[src/rtl/mux_share_arbiter_pkg.sv]
// Shared constants for the mux_share_arbiter slice.
// Source indices and default width / burst length.
package mux_share_arbiter_pkg;

   localparam logic SRC0 = 1'b0;
   localparam logic SRC1 = 1'b1;

   localparam int W_DEF     = 8;
   localparam int BURST_DEF = 2;

endpackage

[src/rtl/mux_share_arbiter_if.sv]
// Two requester valid/ready channels plus one merged output channel.
// slave: arbiter side; master: requester/consumer side.
interface mux_share_arbiter_if
   import mux_share_arbiter_pkg::*;
#(
   parameter int W = W_DEF
);

   logic         s_valid0;
   logic [W-1:0] s_data0;
   logic         s_ready0;
   logic         s_valid1;
   logic [W-1:0] s_data1;
   logic         s_ready1;
   logic         m_valid;
   logic         m_ready;
   logic [W-1:0] m_data;
   logic         m_src;

   modport slave (
      input  s_valid0, s_data0,
      input  s_valid1, s_data1,
      input  m_ready,
      output s_ready0, s_ready1,
      output m_valid, m_data, m_src
   );

   modport master (
      output s_valid0, s_data0,
      output s_valid1, s_data1,
      output m_ready,
      input  s_ready0, s_ready1,
      input  m_valid, m_data, m_src
   );

endinterface

[src/rtl/mux_share_arbiter_rr_burst_grant.sv]
// Round-robin grant with bounded burst; owns the owner/cnt state.
// Ports: i_clk, i_rst, i_slot_free, i_valid0/1 in; o_gnt_vld, o_gnt out.
module rr_burst_grant
   import mux_share_arbiter_pkg::*;
#(
   parameter int BURST = BURST_DEF
) (
   input  logic i_clk,
   input  logic i_rst,
   input  logic i_slot_free,
   input  logic i_valid0,
   input  logic i_valid1,
   output logic o_gnt_vld,
   output logic o_gnt
);

   localparam int CW = $clog2(BURST + 1);
   localparam logic [CW-1:0] C_MAX = CW'(BURST);
   localparam logic [CW-1:0] C_ONE = CW'(1);

   logic          r_owner;
   logic [CW-1:0] r_cnt;
   logic          w_sat;
   logic          w_gnt;
   logic          w_gnt_vld;

   assign w_sat = (r_cnt == C_MAX);

   // Under contention the owner keeps the grant until its burst is spent.
   always_comb begin
      w_gnt = SRC0;
      if (i_valid0 && i_valid1)
         w_gnt = w_sat ? ~r_owner : r_owner;
      else if (i_valid1)
         w_gnt = SRC1;
   end

   assign w_gnt_vld = !i_rst && i_slot_free
                   && (i_valid0 || i_valid1);
   assign o_gnt_vld = w_gnt_vld;
   assign o_gnt     = w_gnt;

   always_ff @(posedge i_clk) begin
      if (i_rst) begin
         r_owner <= SRC0;
         r_cnt   <= '0;
      end else if (w_gnt_vld) begin
         if (w_gnt == r_owner) begin
            if (!w_sat)
               r_cnt <= r_cnt + C_ONE;
         end else begin
            r_owner <= w_gnt;
            r_cnt   <= C_ONE;
         end
      end
   end

endmodule

[src/rtl/mux_share_arbiter.sv]
// Shares a 2:1 data mux between two requesters into one registered slot.
// Ports: CLK, RST (sync, active-high); bus = slave side of the interface.
module mux_share_arbiter
   import mux_share_arbiter_pkg::*;
#(
   parameter int W     = W_DEF,
   parameter int BURST = BURST_DEF
) (
   input  logic CLK,
   input  logic RST,
   mux_share_arbiter_if.slave bus
);

   logic         r_valid;
   logic [W-1:0] r_data;
   logic         r_src;
   logic         w_slot_free;
   logic         w_gnt_vld;
   logic         w_gnt;
   logic [W-1:0] w_mux;

   // A full slot may be refilled in the cycle it drains.
   assign w_slot_free = !r_valid || bus.m_ready;

   rr_burst_grant #(
      .BURST (BURST)
   ) u_grant (
      .i_clk       (CLK),
      .i_rst       (RST),
      .i_slot_free (w_slot_free),
      .i_valid0    (bus.s_valid0),
      .i_valid1    (bus.s_valid1),
      .o_gnt_vld   (w_gnt_vld),
      .o_gnt       (w_gnt)
   );

   assign w_mux = (w_gnt == SRC1) ? bus.s_data1
                                  : bus.s_data0;

   assign bus.s_ready0 = w_gnt_vld && (w_gnt == SRC0);
   assign bus.s_ready1 = w_gnt_vld && (w_gnt == SRC1);

   always_ff @(posedge CLK) begin
      if (RST) begin
         r_valid <= 1'b0;
         r_data  <= '0;
         r_src   <= SRC0;
      end else if (w_slot_free) begin
         if (w_gnt_vld) begin
            r_valid <= 1'b1;
            r_data  <= w_mux;
            r_src   <= w_gnt;
         end else begin
            r_valid <= 1'b0;
         end
      end
   end

   assign bus.m_valid = r_valid;
   assign bus.m_data  = r_data;
   assign bus.m_src   = r_src;

endmodule

[src/flat_wrapper.sv]
// flat-port wrapper written by rule: the top's interface ports become plain ports
module mux_share_arbiter_flat import mux_share_arbiter_pkg::*;
#(
   parameter int W     = W_DEF,
   parameter int BURST = BURST_DEF
)
  (CLK, RST, bus_s_valid0, bus_s_data0, bus_s_valid1, bus_s_data1, bus_m_ready, bus_s_ready0, bus_s_ready1, bus_m_valid, bus_m_data, bus_m_src);
  mux_share_arbiter_if #(.W(W)) bus_i ();
  input  logic CLK;
  input  logic RST;
  input wire logic [$bits(bus_i.s_valid0)-1:0] bus_s_valid0;
  input wire logic [$bits(bus_i.s_data0)-1:0] bus_s_data0;
  input wire logic [$bits(bus_i.s_valid1)-1:0] bus_s_valid1;
  input wire logic [$bits(bus_i.s_data1)-1:0] bus_s_data1;
  input wire logic [$bits(bus_i.m_ready)-1:0] bus_m_ready;
  output wire logic [$bits(bus_i.s_ready0)-1:0] bus_s_ready0;
  output wire logic [$bits(bus_i.s_ready1)-1:0] bus_s_ready1;
  output wire logic [$bits(bus_i.m_valid)-1:0] bus_m_valid;
  output wire logic [$bits(bus_i.m_data)-1:0] bus_m_data;
  output wire logic [$bits(bus_i.m_src)-1:0] bus_m_src;
  assign bus_i.s_valid0 = bus_s_valid0;
  assign bus_i.s_data0 = bus_s_data0;
  assign bus_i.s_valid1 = bus_s_valid1;
  assign bus_i.s_data1 = bus_s_data1;
  assign bus_i.m_ready = bus_m_ready;
  assign bus_s_ready0 = bus_i.s_ready0;
  assign bus_s_ready1 = bus_i.s_ready1;
  assign bus_m_valid = bus_i.m_valid;
  assign bus_m_data = bus_i.m_data;
  assign bus_m_src = bus_i.m_src;
  mux_share_arbiter #(.W(W), .BURST(BURST)) u_core (.CLK(CLK), .RST(RST), .bus(bus_i));
endmodule
[config.mk]
export PLATFORM = asap7
export DESIGN_NAME = mux_share_arbiter_flat
export DESIGN_NICKNAME = d
export VERILOG_FILES = /design/src/rtl/mux_share_arbiter_pkg.sv /design/src/rtl/mux_share_arbiter_if.sv /design/src/rtl/mux_share_arbiter_rr_burst_grant.sv /design/src/rtl/mux_share_arbiter.sv /design/src/flat_wrapper.sv
export SDC_FILE = /design/constraint.sdc
export NUM_CORES = 1
export LEC_CHECK = 0
export BUFFER_PORTS_ARGS = -buffer_cell BUFx2_ASAP7_75t_R
export CORE_MARGIN = 2
export CORE_UTILIZATION = 53
export CORNER = BC
export CTS_CLUSTER_SIZE = 20
export DETAILED_ROUTE_END_ITERATION = 12
export PLACE_DENSITY_LB_ADDON = 0.3
export SYNTH_ARGS = -nofsm -noshare
export SYNTH_HDL_FRONTEND = slang
export SYNTH_HIERARCHICAL = 1
export SYNTH_MINIMUM_KEEP_SIZE = 0
export SYNTH_SLANG_ARGS = --single-unit
[constraint.sdc]
# times in ps, capacitances in fF
create_clock -name CLK -period 300 [get_ports CLK]
set_clock_uncertainty 5 [all_clocks]
set_input_delay 15 -clock CLK [delete_from_list [all_inputs] [get_ports CLK]]
set_output_delay 15 -clock CLK [all_outputs]
set_load 5 [all_outputs]
Yosys cells after proc, flatten, opt, wreduce, memory -nomap -nowiden

Cells that the tools add are included.

Register bits after elaboration: 13
Bits in latches: 0
Memory bits (writable): 0
Bits in read-only memories: 0
Word-level logic and storage cells: 31
Memories kept: 0

Add/subtract/negate cells: 1
Multiply operators: 0
Divide/modulo/power cells: 0
Magnitude comparators: 0
Eq/ne operators: 3
Shift-type cells: 0
Muxes and demuxes: 7
Bitwise gates (word level): 3
Reductions and logical operators: 12

Operator list:

| operator                                                       | count |
|---|---|
| 8-bit 2-to-1 mux                                               | 1 |
| 2-bit AND reduction                                            | 3 |
| 1-bit logical AND                                              | 5 |
| 1-bit 2-to-1 mux                                               | 4 |
| 2-bit 2-to-1 mux                                               | 2 |
| 1-bit inverter                                                 | 3 |
| 2-bit by 1-bit adder with 2-bit output (second input constant) | 1 |
| 2-bit == test (second input constant)                          | 1 |
| 1-bit zero test                                                | 2 |
| 1-bit logical OR                                               | 2 |
| 2-bit inequality test (second input constant)                  | 1 |
| 1-bit == test                                                  | 1 |

Longest topological paths before layout

Gate-level depths: netlist (run 1).

Word-level depth: 6
Gate-level depth with buffers: 8
Depth with buffers taken out: 7

Hierarchy

The synthesis (run 1) kept the hierarchy.

Modules (own cells, without submodules):

| module            | instances | cells each | area each (sq um) |
|---|---|---|---|
| mux_share_arbiter | 1         | 64         | 7.465 |
| rr_burst_grant    | 1         | 34         | 3.791 |

Worst setup path after synthesis (run 1)

No wires, ideal clock.

Path kind: register to register
Start point: register u_core.r_valid (netlist: u_core/bus.m_valid)
End point: register u_core.r_data[6] (netlist: u_core/bus.m_data[6])
Library setup time: 15.2 ps
Arrival time: 182.8 ps
Data required time: 279.8 ps
Setup slack: 97.0 ps
Stages on the path, launching flop included: 8
Path buffers: 1
Cell sequence: DFFHQNx1 > OR2x4 > OA21x2 > AND2x2 > OAI21x1 > BUFx6f > NAND2x1 > OA211x2

Cells in the longest elaborated chain, start to end: 5

Ends and longest elaborated chain:

| element                       | RTL line                               | RTL |
|---|---|---|
| from (decl)                   | mux_share_arbiter.sv:14                | `logic r_valid;` |
| from (signal assigned)        | mux_share_arbiter.sv:45                | `r_valid <= 1'b0;` |
| from (signal assigned)        | mux_share_arbiter.sv:50                | `r_valid <= 1'b1;` |
| from (signal assigned)        | mux_share_arbiter.sv:54                | `r_valid <= 1'b0;` |
| 1-bit zero test               | mux_share_arbiter.sv:23                | `assign w_slot_free = !r_valid \|\| bus.m_ready;` |
| 1-bit logical OR              | mux_share_arbiter.sv:23                |  |
| via u_core.w_slot_free        | mux_share_arbiter.sv:17                | `logic w_slot_free;` |
| 1-bit logical AND             | mux_share_arbiter_rr_burst_grant.sv:38 | `assign w_gnt_vld = !i_rst && i_slot_free` |
| 1-bit logical AND             | mux_share_arbiter_rr_burst_grant.sv:39 | `&& (i_valid0 \|\| i_valid1);` |
| via u_core.w_gnt_vld          | mux_share_arbiter.sv:18                | `logic w_gnt_vld;` |
| 2-bit AND reduction (no line) | --                                     |  |
| to (signal assigned)          | mux_share_arbiter.sv:51                | `r_data <= w_mux;` |
| to (decl)                     | mux_share_arbiter.sv:15                | `logic [W-1:0] r_data;` |

The timed path passes the listed nets, and every way through them passes these cells.
A chain may end at the register's enable or synchronous reset.

Worst setup path after layout (run 1)

Start point: register u_core.u_grant.r_cnt[1]
End point: output bus_s_ready0

Cells in the longest elaborated chain, start to end: 5

Ends and longest elaborated chain:

| element                | RTL line                               | RTL |
|---|---|---|
| from (decl)            | mux_share_arbiter_rr_burst_grant.sv:22 | `logic [CW-1:0] r_cnt;` |
| from (signal assigned) | mux_share_arbiter_rr_burst_grant.sv:50 | `r_cnt <= r_cnt + C_ONE;` |
| 2-bit == test          | mux_share_arbiter_rr_burst_grant.sv:27 | `assign w_sat = (r_cnt == C_MAX);` |
| 1-bit 2-to-1 mux       | mux_share_arbiter_rr_burst_grant.sv:33 | `w_gnt = w_sat ? ~r_owner : r_owner;` |
| 1-bit 2-to-1 mux       | mux_share_arbiter_rr_burst_grant.sv:32 | `if (i_valid0 && i_valid1)` |
| via u_core.w_gnt       | mux_share_arbiter.sv:19                | `logic w_gnt;` |
| 1-bit inverter         | mux_share_arbiter.sv:40                | `assign bus.s_ready0 = w_gnt_vld && (w_gnt == SRC0);` |
| 1-bit logical AND      | mux_share_arbiter.sv:40                |  |
| to (decl)              | flat_wrapper.sv:16                     | `output wire logic [$bits(bus_i.s_ready0)-1:0] bus_s_ready0;` |

The timed path passes the listed nets, and every way through them passes these cells.

==> results of run 1 <==
-- worst max-delay path: stages, from the launching register on --
cell,delay (ps)
DFFHQNx1,40
INVx1,18
AND2x2,18
XNOR2x2,24
OA21x2,25
INVx1,26
AND2x2,19
BUFx2,19
-- layout make-up --
cell class | count | area, sq um
tap | 32 | 0.933
inverter | 19 | 0.831
multi-input combinational | 62 | 6.12
timing repair buffer | 34 | 2.48
fill | 115 | 5.15
clock buffer | 4 | 0.292
sequential | 13 | 3.79
-- cell families after synthesis --
group,after synthesis,synth area share (%)
and+or+nand+nor,32,26.2
DFF,13,33.7
buffers and inverters,23,11.9
xor gates and xnor gates,1,1.42
AOI/OAI and AO/OA,29,26.8
-- flip-flops by register name (all words and copies together), names as in the netlist --
name,count
u_core/bus.m_data,8
u_core/bus.m_src,1
u_core/bus.m_valid,1
u_core/u_grant/r_cnt,2
u_core/u_grant/r_owner,1
-- worst paths after layout --
check	start	endpoint	slack [ps]	cells past startpoint
worst max-delay path	u_core/u_grant/r_cnt[1]	bus_s_ready0	58	7
worst min register to register	u_core/u_grant/r_cnt[1]	u_core/u_grant/r_cnt[1]	45	2
worst min-delay path	bus_m_ready	u_core/bus.m_valid	6	3
worst max register to register	u_core/bus.m_valid	u_core/bus.m_data[0]	88	6
-- per-layer routing --
metal | track usage (%) | part of all wire [%]
M6 | 0 | 0
M7 | 0 | 0
M4 | 1.73 | 9.5
M2 | 9.14 | 38
M5 | 3.17 | 8.0
M3 | 8.09 | 44
-- report_power, final --
part | leakage, nW | switching (mW) | internal [mW]
clock network | 0.174 | 0.0224 | 0.0177
registers | 2.10 | 0.00589 | 0.0737
logic | 6.32 | 0.0308 | 0.0306
total | 8.59 | 0.0591 | 0.122
-- cells in the mapped netlist, drive strengths merged --
cell type / count / share of area [%]
AO32: 1 / 1.0
AND5: 2 / 2.1
OAI21: 2 / 2.1
BUF: 4 / 4.5
OR4: 1 / 0.91
AND2: 12 / 9.3
OR3: 1 / 0.78
OA211: 10 / 10
AND4: 1 / 0.91
OR5: 1 / 1.0
INV: 19 / 7.4
AO21: 11 / 8.5
OR2: 2 / 1.8
XNOR2: 1 / 1.4
AOI21: 2 / 2.1
OA21: 3 / 2.7
NAND2: 11 / 8.5
AND3: 1 / 0.78
DFFHQN: 13 / 34
==> results.cfg, run 1 <==
[die]
dieArea_sq_um = 74.1
dieHeight_um = 8.61
fp.coreArea_sq_um = 19.6
io_pins = 33
fp.dieW_um = 8.61
initial_utilization_pct = 57.4
row_count = 16

[routing]
drtAntennaViolNets = 0
post_drt_wl_per_cell_um = 1.61
first_iter_violations = 42
m4_length_um = 25
m3_wirelength_um = 116
vias_after_detailed_routing = 949
drt_drc_violations_left = 0
via_per_inst = 5.79
drt-m2-wl_um = 101
finalWirelength_um = 264
drt_pre_antenna_iters = 3

[timing]
tns_ps = 0
finalCritPeriodShare_pct = 80.5
final-setup-viol-count = 0
timing_max_transition_violations_final = 0
unrepaired_setup_endpoints_after_global_routing = false
fin_ws_ps = 58.4
timing.final.crit_period_ps = 242
timing.slew.headroom_pct = 66.4
final_hold_viol_count = 0
tightest_pin_transition_ps = 108
timing.hold.ws_ps = 6.20
max_clock_freq_ghz = 4.14

[power]
power.static_leakage_nw = 8.59
power.density_mw_per_mm2 = 12500
total_power_mw = 0.181
worst_ir_drop_vdd_uv = 4290

[yosys]
synth_cell_types = 21
total_nets_after_synthesis = 119
yosysWarningCount = 34
gate_count_after_technology_mapping = 98
avgSynthCellArea_sq_um = 0.115
post_synth_design_cell_area_sq_um = 11.3
synth.ff_latch_count = 13
synth_seq_area_share_pct = 33.7

[clock_network]
cts_resized = 0
clk_latency_ps = 31
cts-root-to-sink-buffers = 2
clk_root_buffer_cell = BUFx2
cts_made_buffers = 3
post_cts.repair.setup_buffers = 0
tritoncts = done
cts_htree_levels = 1
clk_pin_slew_ps = 18
hold_buffers = 2
clkSinkCount = 13

[placed_design]
pre_cts_ws_ps = 89.9
port_buffers = 32
placed_area_sq_um = 14.0
post-place-cells = 158
gpl.final_weighted_congestion = 0.507
detailed_place_hpwl_um = 216

[layout]
final_layout_size_suffix_gt1_share_pct = 50.0
area_growth_pct = 28.4
finish.net_count = 154
finish.cell_count_without_fillers = 164
mostFrequentLayoutCells = BUFx2, INVx1, DFFHQNx1
insertedDiodeCount = 0
final_area_sq_um = 14.4
postLayoutCoreUtil_pct = 73.7
layout.cells.most_common = BUFx2

[global_route]
grt_pass1_wl_um = 437
grt_pass1_vias = 928
globalRoute.totalOverflow = 0
grt_start_max_net_pins = 19
grt.total_usage_pct = 4.50

[worst_setup_path]
critical_path.max_fanout = 11
crit_path_start_kind = flip-flop
critical_path_required_ps = 280
critPathArrivalTime_ps = 222
cp-end-kind = output pin
criticalPathCategory = flip-flop to output pin

[status]
result_of_the_run = finished, final reports clean

[worst_hold_path]
worst_hold_path_type = input port to flip-flop

[flow_run]
cap_violations = 0
Note: power is estimated with default switching activity, not from simulation.
==> inputs of run 2 (changes only) <==
--- a/config.mk
+++ b/config.mk
@@ -7,7 +7,7 @@
 export LEC_CHECK = 0
 export BUFFER_PORTS_ARGS = -buffer_cell BUFx2_ASAP7_75t_R
 export CORE_MARGIN = 2
-export CORE_UTILIZATION = 53
+export CORE_UTILIZATION = 44
 export CORNER = BC
 export CTS_CLUSTER_SIZE = 20
 export DETAILED_ROUTE_END_ITERATION = 12
==> constraint.sdc (replaced) <==
# times in ps, capacitances in fF
create_clock -name CLK -period 200 [get_ports CLK]
set_clock_uncertainty 5 [all_clocks]
set_input_delay 10 -clock CLK [delete_from_list [all_inputs] [get_ports CLK]]
set_output_delay 10 -clock CLK [all_outputs]
set_load 5 [all_outputs]
==> run 2 against run 1 <==
Power rose by 72%. First-iteration DRC count fell by 90%. Cell area rose by 8.9%. Critical endpoint unchanged. Largest cell class unchanged. Largest power group unchanged. Die area rose by 11%. Sequential share of layout area fell by 2.1 points. Clock power rose by 120%. Sequential cell count did not move. Sequential power rose by 47%. Core utilization fell by 8.6 points. Combinational power rose by 71%. Wire length fell by 2.7%. Register-to-register slack got worse by 80 ps.
==> results.cfg, run 2 (synthesis results as in run 1) <==
[status]
result_of_the_run = finished, final reports clean

[global_route]
grt_start_max_net_pins = 19
grt_pass1_wl_um = 413
grt.total_usage_pct = 4.01
globalRoute.totalOverflow = 0
grt_pass1_vias = 948

[placed_design]
post-place-cells = 166
detailed_place_hpwl_um = 219
port_buffers = 32
gpl.final_weighted_congestion = 0.474

[layout]
layout.cells.most_common = BUFx2
final_layout_size_suffix_gt1_share_pct = 53.9
postLayoutCoreUtil_pct = 65.2
filler_cell_count = 148
area_growth_pct = 39.8
largest_register_ff_count = 8
insertedDiodeCount = 0
mostFrequentLayoutCells = BUFx2, INVx1, DFFHQNx1
finish.net_count = 163
finish.cell_count_without_fillers = 177

[worst_hold_path]
worstHoldStart = RST
timing.hold.worst_path_depth = 4
hold_path_end = u_core/u_grant/r_cnt[0]
worst_hold_path_type = input port to flip-flop

[routing]
post_drt_wl_per_cell_um = 1.45
finalWirelength_um = 257
drt_pre_antenna_iters = 2
vias_after_detailed_routing = 944
drt_drc_violations_left = 0
first_iter_violations = 4
via_per_inst = 5.33
drtAntennaViolNets = 0

[worst_setup_path]
critical_path.cell_chain = INVx1 > AND2x2 > XNOR2x2 > OA21x2 > INVx3 > AND2x4 > BUFx6f
end_of_the_worst_register_to_register_path = u_core/bus.m_data[4]
cp-end-kind = output pin
reg2reg_setup_slack_ps = 8
worst_r2r_startpoint = u_core/bus.m_valid
crit_path_start_kind = flip-flop
critical_path_required_ps = 185
criticalPathCategory = flip-flop to output pin
worst_r2r_path_depth = 7
timing.critical_path.slowest_stage_cell = DFFHQNx1
cpPeakStageDelay_ps = 40
critical_path.max_fanout = 4
critPathArrivalTime_ps = 178

[clock_network]
clk_pin_slew_ps = 19
cts-root-to-sink-buffers = 2
cts_htree_levels = 1
clk_root_buffer_cell = BUFx2
clk_latency_ps = 31
tritoncts = done
cts_made_buffers = 3
clkSinkCount = 13

[die]
dieArea_sq_um = 82.0
row_count = 18
fp.dieW_um = 9.06
io_pins = 33
initial_utilization_pct = 46.6
fp.coreArea_sq_um = 24.1
dieHeight_um = 9.06

[flow_run]
cap_violations = 0

[power]
worst_ir_drop_vdd_uv = 8840
power.static_leakage_nw = 9.87
power.density_mw_per_mm2 = 19800

[timing]
timing.final.crit_period_ps = 193
tightest_pin_transition_ps = 39.6
finalCritPeriodShare_pct = 96.5
tns_ps = 0
timing_max_transition_violations_final = 0
timing.slew.headroom_pct = 87.6
unrepaired_setup_endpoints_after_global_routing = false
max_clock_freq_ghz = 5.18
final_hold_viol_count = 0
final-setup-viol-count = 0
==> run 2: changes by cell type in the layout (fill, tap and decap cells not counted), sizes merged <==
cell	change
BUF	+9
==> run 2: worst max-delay path: cells and delay by family, from the launching register on <==
kind	cells	cell delay (ps)
compound gates	1	22
xor+xnor	1	24
buf+inv	3	31
flops	1	40
simple gates	2	29
==> run 2: final cells by class <==
type | instances | area (sq um) | area share (%)
Multi-Input combinational cell | 62 | 6.24 | 39.7
Sequential cell | 13 | 3.79 | 24.1
Timing Repair Buffer | 43 | 3.34 | 21.2
Tap cell | 36 | 1.05 | 6.67
Inverter | 19 | 0.860 | 5.47
Clock buffer | 4 | 0.452 | 2.87
==> run 2: power by group <==
group | total [mW] | switching (mW) | internal, mW
Combinational | 0.105 | 0.0506 | 0.0547
Clock | 0.0890 | 0.0351 | 0.0538
Sequential | 0.117 | 0.00690 | 0.110
Total | 0.312 | 0.0926 | 0.219
==> run 2: through the flow <==
step	setup slack, ps	hold slack, ps	area, sq um	power [mW]
5_1_grt	1.12	3.37	15.7	0.320
6_report	6.94	4.28	15.7	0.312
2_1_floorplan	0.532	-0.266	11.3	0.195
4_1_cts	0.753	4.04	15.5	0.309
3_3_place_gp	5.04	17.7	14.5	0.218
3_5_place_dp	3.39	17.6	14.5	0.219
==> run 2: worst max path at each step <==
stage	from	to	slack, ps	cells past startpoint
after floorplan	u_core/bus.m_valid	u_core/bus.m_data[6]	0.5	7
after global placement	u_core/u_grant/r_cnt[1]	u_core/bus.m_data[0]	5	7
after detailed placement	u_core/u_grant/r_cnt[1]	u_core/bus.m_data[6]	3	7
after CTS	u_core/u_grant/r_cnt[1]	bus_s_ready0	0.8	7
after global routing	u_core/u_grant/r_cnt[1]	bus_s_ready0	1	7
final	u_core/u_grant/r_cnt[1]	bus_s_ready0	7	7
==> run 2: timing repair <==
action | in CTS | in global routing
hold buffers | 3 | 0
gates resized for setup | 2 | 5
hold endpoints to repair | 3 | 0
setup buffers | 3 | 1
endpoints found under the setup margin | 2 | 2
==> run 2: layer usage <==
metal	wire, um	GRT usage (%)	share of wire, %	vias up
M4	22	1.43	8.6	20
M7	0	0	0	-
M6	0	0	0	0
M1	-	-	-	412
M3	119	7.82	46	44
M5	21	2.43	8.2	0
M2	93	7.90	36	468
==> inputs of run 3 (changes only) <==
--- a/config.mk
+++ b/config.mk
@@ -11,6 +11,7 @@
 export CORNER = BC
 export CTS_CLUSTER_SIZE = 20
 export DETAILED_ROUTE_END_ITERATION = 12
+export GPL_TIMING_DRIVEN = 0
 export PLACE_DENSITY_LB_ADDON = 0.3
 export SYNTH_ARGS = -nofsm -noshare
 export SYNTH_HDL_FRONTEND = slang
==> run 3 against run 2 <==
The run now ends with negative setup slack unresolved. Core utilization grew 1.2 points. Worst setup slack lost 11 ps. Cell area grew 1.9%. Highest routed layer unchanged. Wire length grew 4.3%. Combinational power grew 4%. Power shrank 7.5%. First-iteration DRC count grew to 11 times the previous value. Non-clock buffer count is the same. Critical path depth is the same. Sequential share of layout area shrank 0.35 points.
==> results.cfg, run 3 (synthesis results as in run 1) <==
[timing]
tightest_pin_transition_ps = 35.2
max_clock_freq_ghz = 4.89
timing_max_transition_violations_final = 0
finalCritPeriodShare_pct = 102
timing.final.crit_period_ps = 204
final_hold_viol_count = 0
final-setup-viol-count = 9
unrepaired_setup_endpoints_after_global_routing = true
timing.slew.headroom_pct = 89.0
fin_ws_ps = -4.29
tns_ps = -21.4

[power]
p_int_mw = 0.196
worst_ir_drop_vdd_uv = 6730
clkPwrFrac_pct = 20.9
p_comb_share_pct = 37.8
net-switching-power_mw = 0.0924
total_power_mw = 0.288
power.static_leakage_nw = 10.3
sequentialPowerShare_pct = 41.2
switching_share_pct = 32.0
power.density_mw_per_mm2 = 18000

[placed_design]
detailed_place_hpwl_um = 215
gpl.final_weighted_congestion = 0.464
placed_area_sq_um = 14.6
port_buffers = 31

[worst_setup_path]
cp_common_cell = BUFx6f
criticalPathCategory = flip-flop to output pin
critical_path.cell_chain = INVx2 > AND2x2 > XNOR2x2 > OA21x2 > BUFx6f > AND2x4 > BUFx6f
critPathArrivalTime_ps = 189
critical_path.max_fanout = 6
critPathTopFamily = flip-flops
crit_path_start_kind = flip-flop
crit_buf_inv = 3
timing.critical_path.slowest_stage_cell = DFFHQNx1
critical_path_required_ps = 185
cpPeakStageDelay_ps = 42
cp-end-kind = output pin

[routing]
vias_after_detailed_routing = 965
drt-m2-wl_um = 95
drt_drc_violations_left = 0
m3_wirelength_um = 122
finalWirelength_um = 268
via_per_inst = 5.45
drt_pre_antenna_iters = 2
post_drt_wl_per_cell_um = 1.51
drtAntennaViolNets = 0
m4_length_um = 24
first_iter_violations = 43

[global_route]
globalRoute.totalOverflow = 0
grt_start_max_net_pins = 11
grt_pass1_wl_um = 445
grt_pass1_vias = 970
grt.total_usage_pct = 4.34

[layout]
insertedDiodeCount = 0
final_area_sq_um = 16.0
final_layout_size_suffix_gt1_share_pct = 55.3
filler_cell_count = 154
mostFrequentLayoutCells = BUFx2, INVx1, DFFHQNx1
area_growth_pct = 42.4
finish.net_count = 163
layout.cells.most_common = BUFx2
largest_register_ff_count = 8

[clock_network]
cts_made_buffers = 3
clk_root_buffer_cell = BUFx2
cts-root-to-sink-buffers = 2
clkSinkCount = 13
tritoncts = done
clk_pin_slew_ps = 19
cts_htree_levels = 1
clk_latency_ps = 31

[die]
initial_utilization_pct = 46.6
fp.coreArea_sq_um = 24.1
row_count = 18
io_pins = 33
fp.dieW_um = 9.06
dieHeight_um = 9.06
dieArea_sq_um = 82.0

[flow_run]
cap_violations = 0

[status]
result_of_the_run = finished, violations left
failed_checks = negative setup slack

[worst_hold_path]
worst_hold_path_type = input port to flip-flop
run 3: cell count changes in the layout (fill, tap and decap cells not counted):
cell	delta
BUFx6f	+7
BUFx3	-6
BUFx12	-1
DFFHQNx1	-1
DFFHQNx2	+1
INVx1	-1
INVx2	+1
run 3: final timing paths:
path | startpoint | end | slack [ps] | depth (start not counted)
worst max-delay path | u_core/u_grant/r_cnt[1] | bus_s_ready1 | -4 | 7
worst min-delay path | bus_s_data0[4] | u_core/bus.m_data[4] | 4 | 3
worst max register to register | u_core/u_grant/r_cnt[1] | u_core/bus.m_data[7] | -3 | 9
worst min register to register | u_core/u_grant/r_cnt[1] | u_core/u_grant/r_cnt[1] | 47 | 2
run 3: cell type report:
class / instances / area [sq um] / area share, %
Inverter: 19 / 0.875 / 5.46
Tap cell: 36 / 1.05 / 6.55
Clock buffer: 4 / 0.292 / 1.82
Buffer: 4 / 0.583 / 3.64
Multi-Input combinational cell: 62 / 6.24 / 38.9
Timing Repair Buffer: 39 / 3.18 / 19.8
Sequential cell: 13 / 3.81 / 23.7
run 3: worst reg2reg max path: cells and delay by family (launching register included):
family                 cells  stage delay, ps
AND/OR/NAND/NOR            2              33
buffers and inverters      3              42
AO/OA/AOI/OAI              3              58
flip-flops                 1              42
XOR/XNOR                   1              24
run 3: per-layer routing:
metal | global-route usage, % | vias to the layer above | share of wire [%]
M1 | - | 412 | -
M2 | 8.34 | 476 | 35
M3 | 8.01 | 56 | 46
M4 | 1.58 | 21 | 9.0
M5 | 3.46 | 0 | 9.7
M6 | 0 | 0 | 0
M7 | 0 | - | 0
run 3: repair_timing:
action,4_1_cts,5_1_grt
pin swaps,0,0
setup buffers,4,1
resized for setup,11,3
setup endpoints to repair,10,10
hold buffers,3,0
hold endpoints to repair,2,0
run 3: power by group through the flow:
stage | Combinational, mW | Clock (mW) | Sequential, mW
floorplan | 0.0741 | 0 | 0.121
global placement | 0.0964 | 0 | 0.122
detailed placement | 0.0975 | 0 | 0.122
CTS | 0.107 | 0.0602 | 0.119
global route | 0.114 | 0.0648 | 0.119
finish | 0.109 | 0.0604 | 0.119
run 3: stage by stage:
| stage | setup WS [ps] | hold slack (ps) | std cells | util (%) |
|---|---|---|---|---|
| after CTS | -6.04 | 3.70 | 176 | 65.5 |
| after detailed placement | -10.0 | 17.6 | 165 | 60.6 |
| after global routing | -10.1 | 2.49 | 177 | 66.4 |
| after global placement | -9.40 | 17.3 | 165 | 60.6 |
| final | -4.29 | 4.38 | 177 | 66.4 |
| after floorplan | 0.532 | -0.266 | 98 | - |
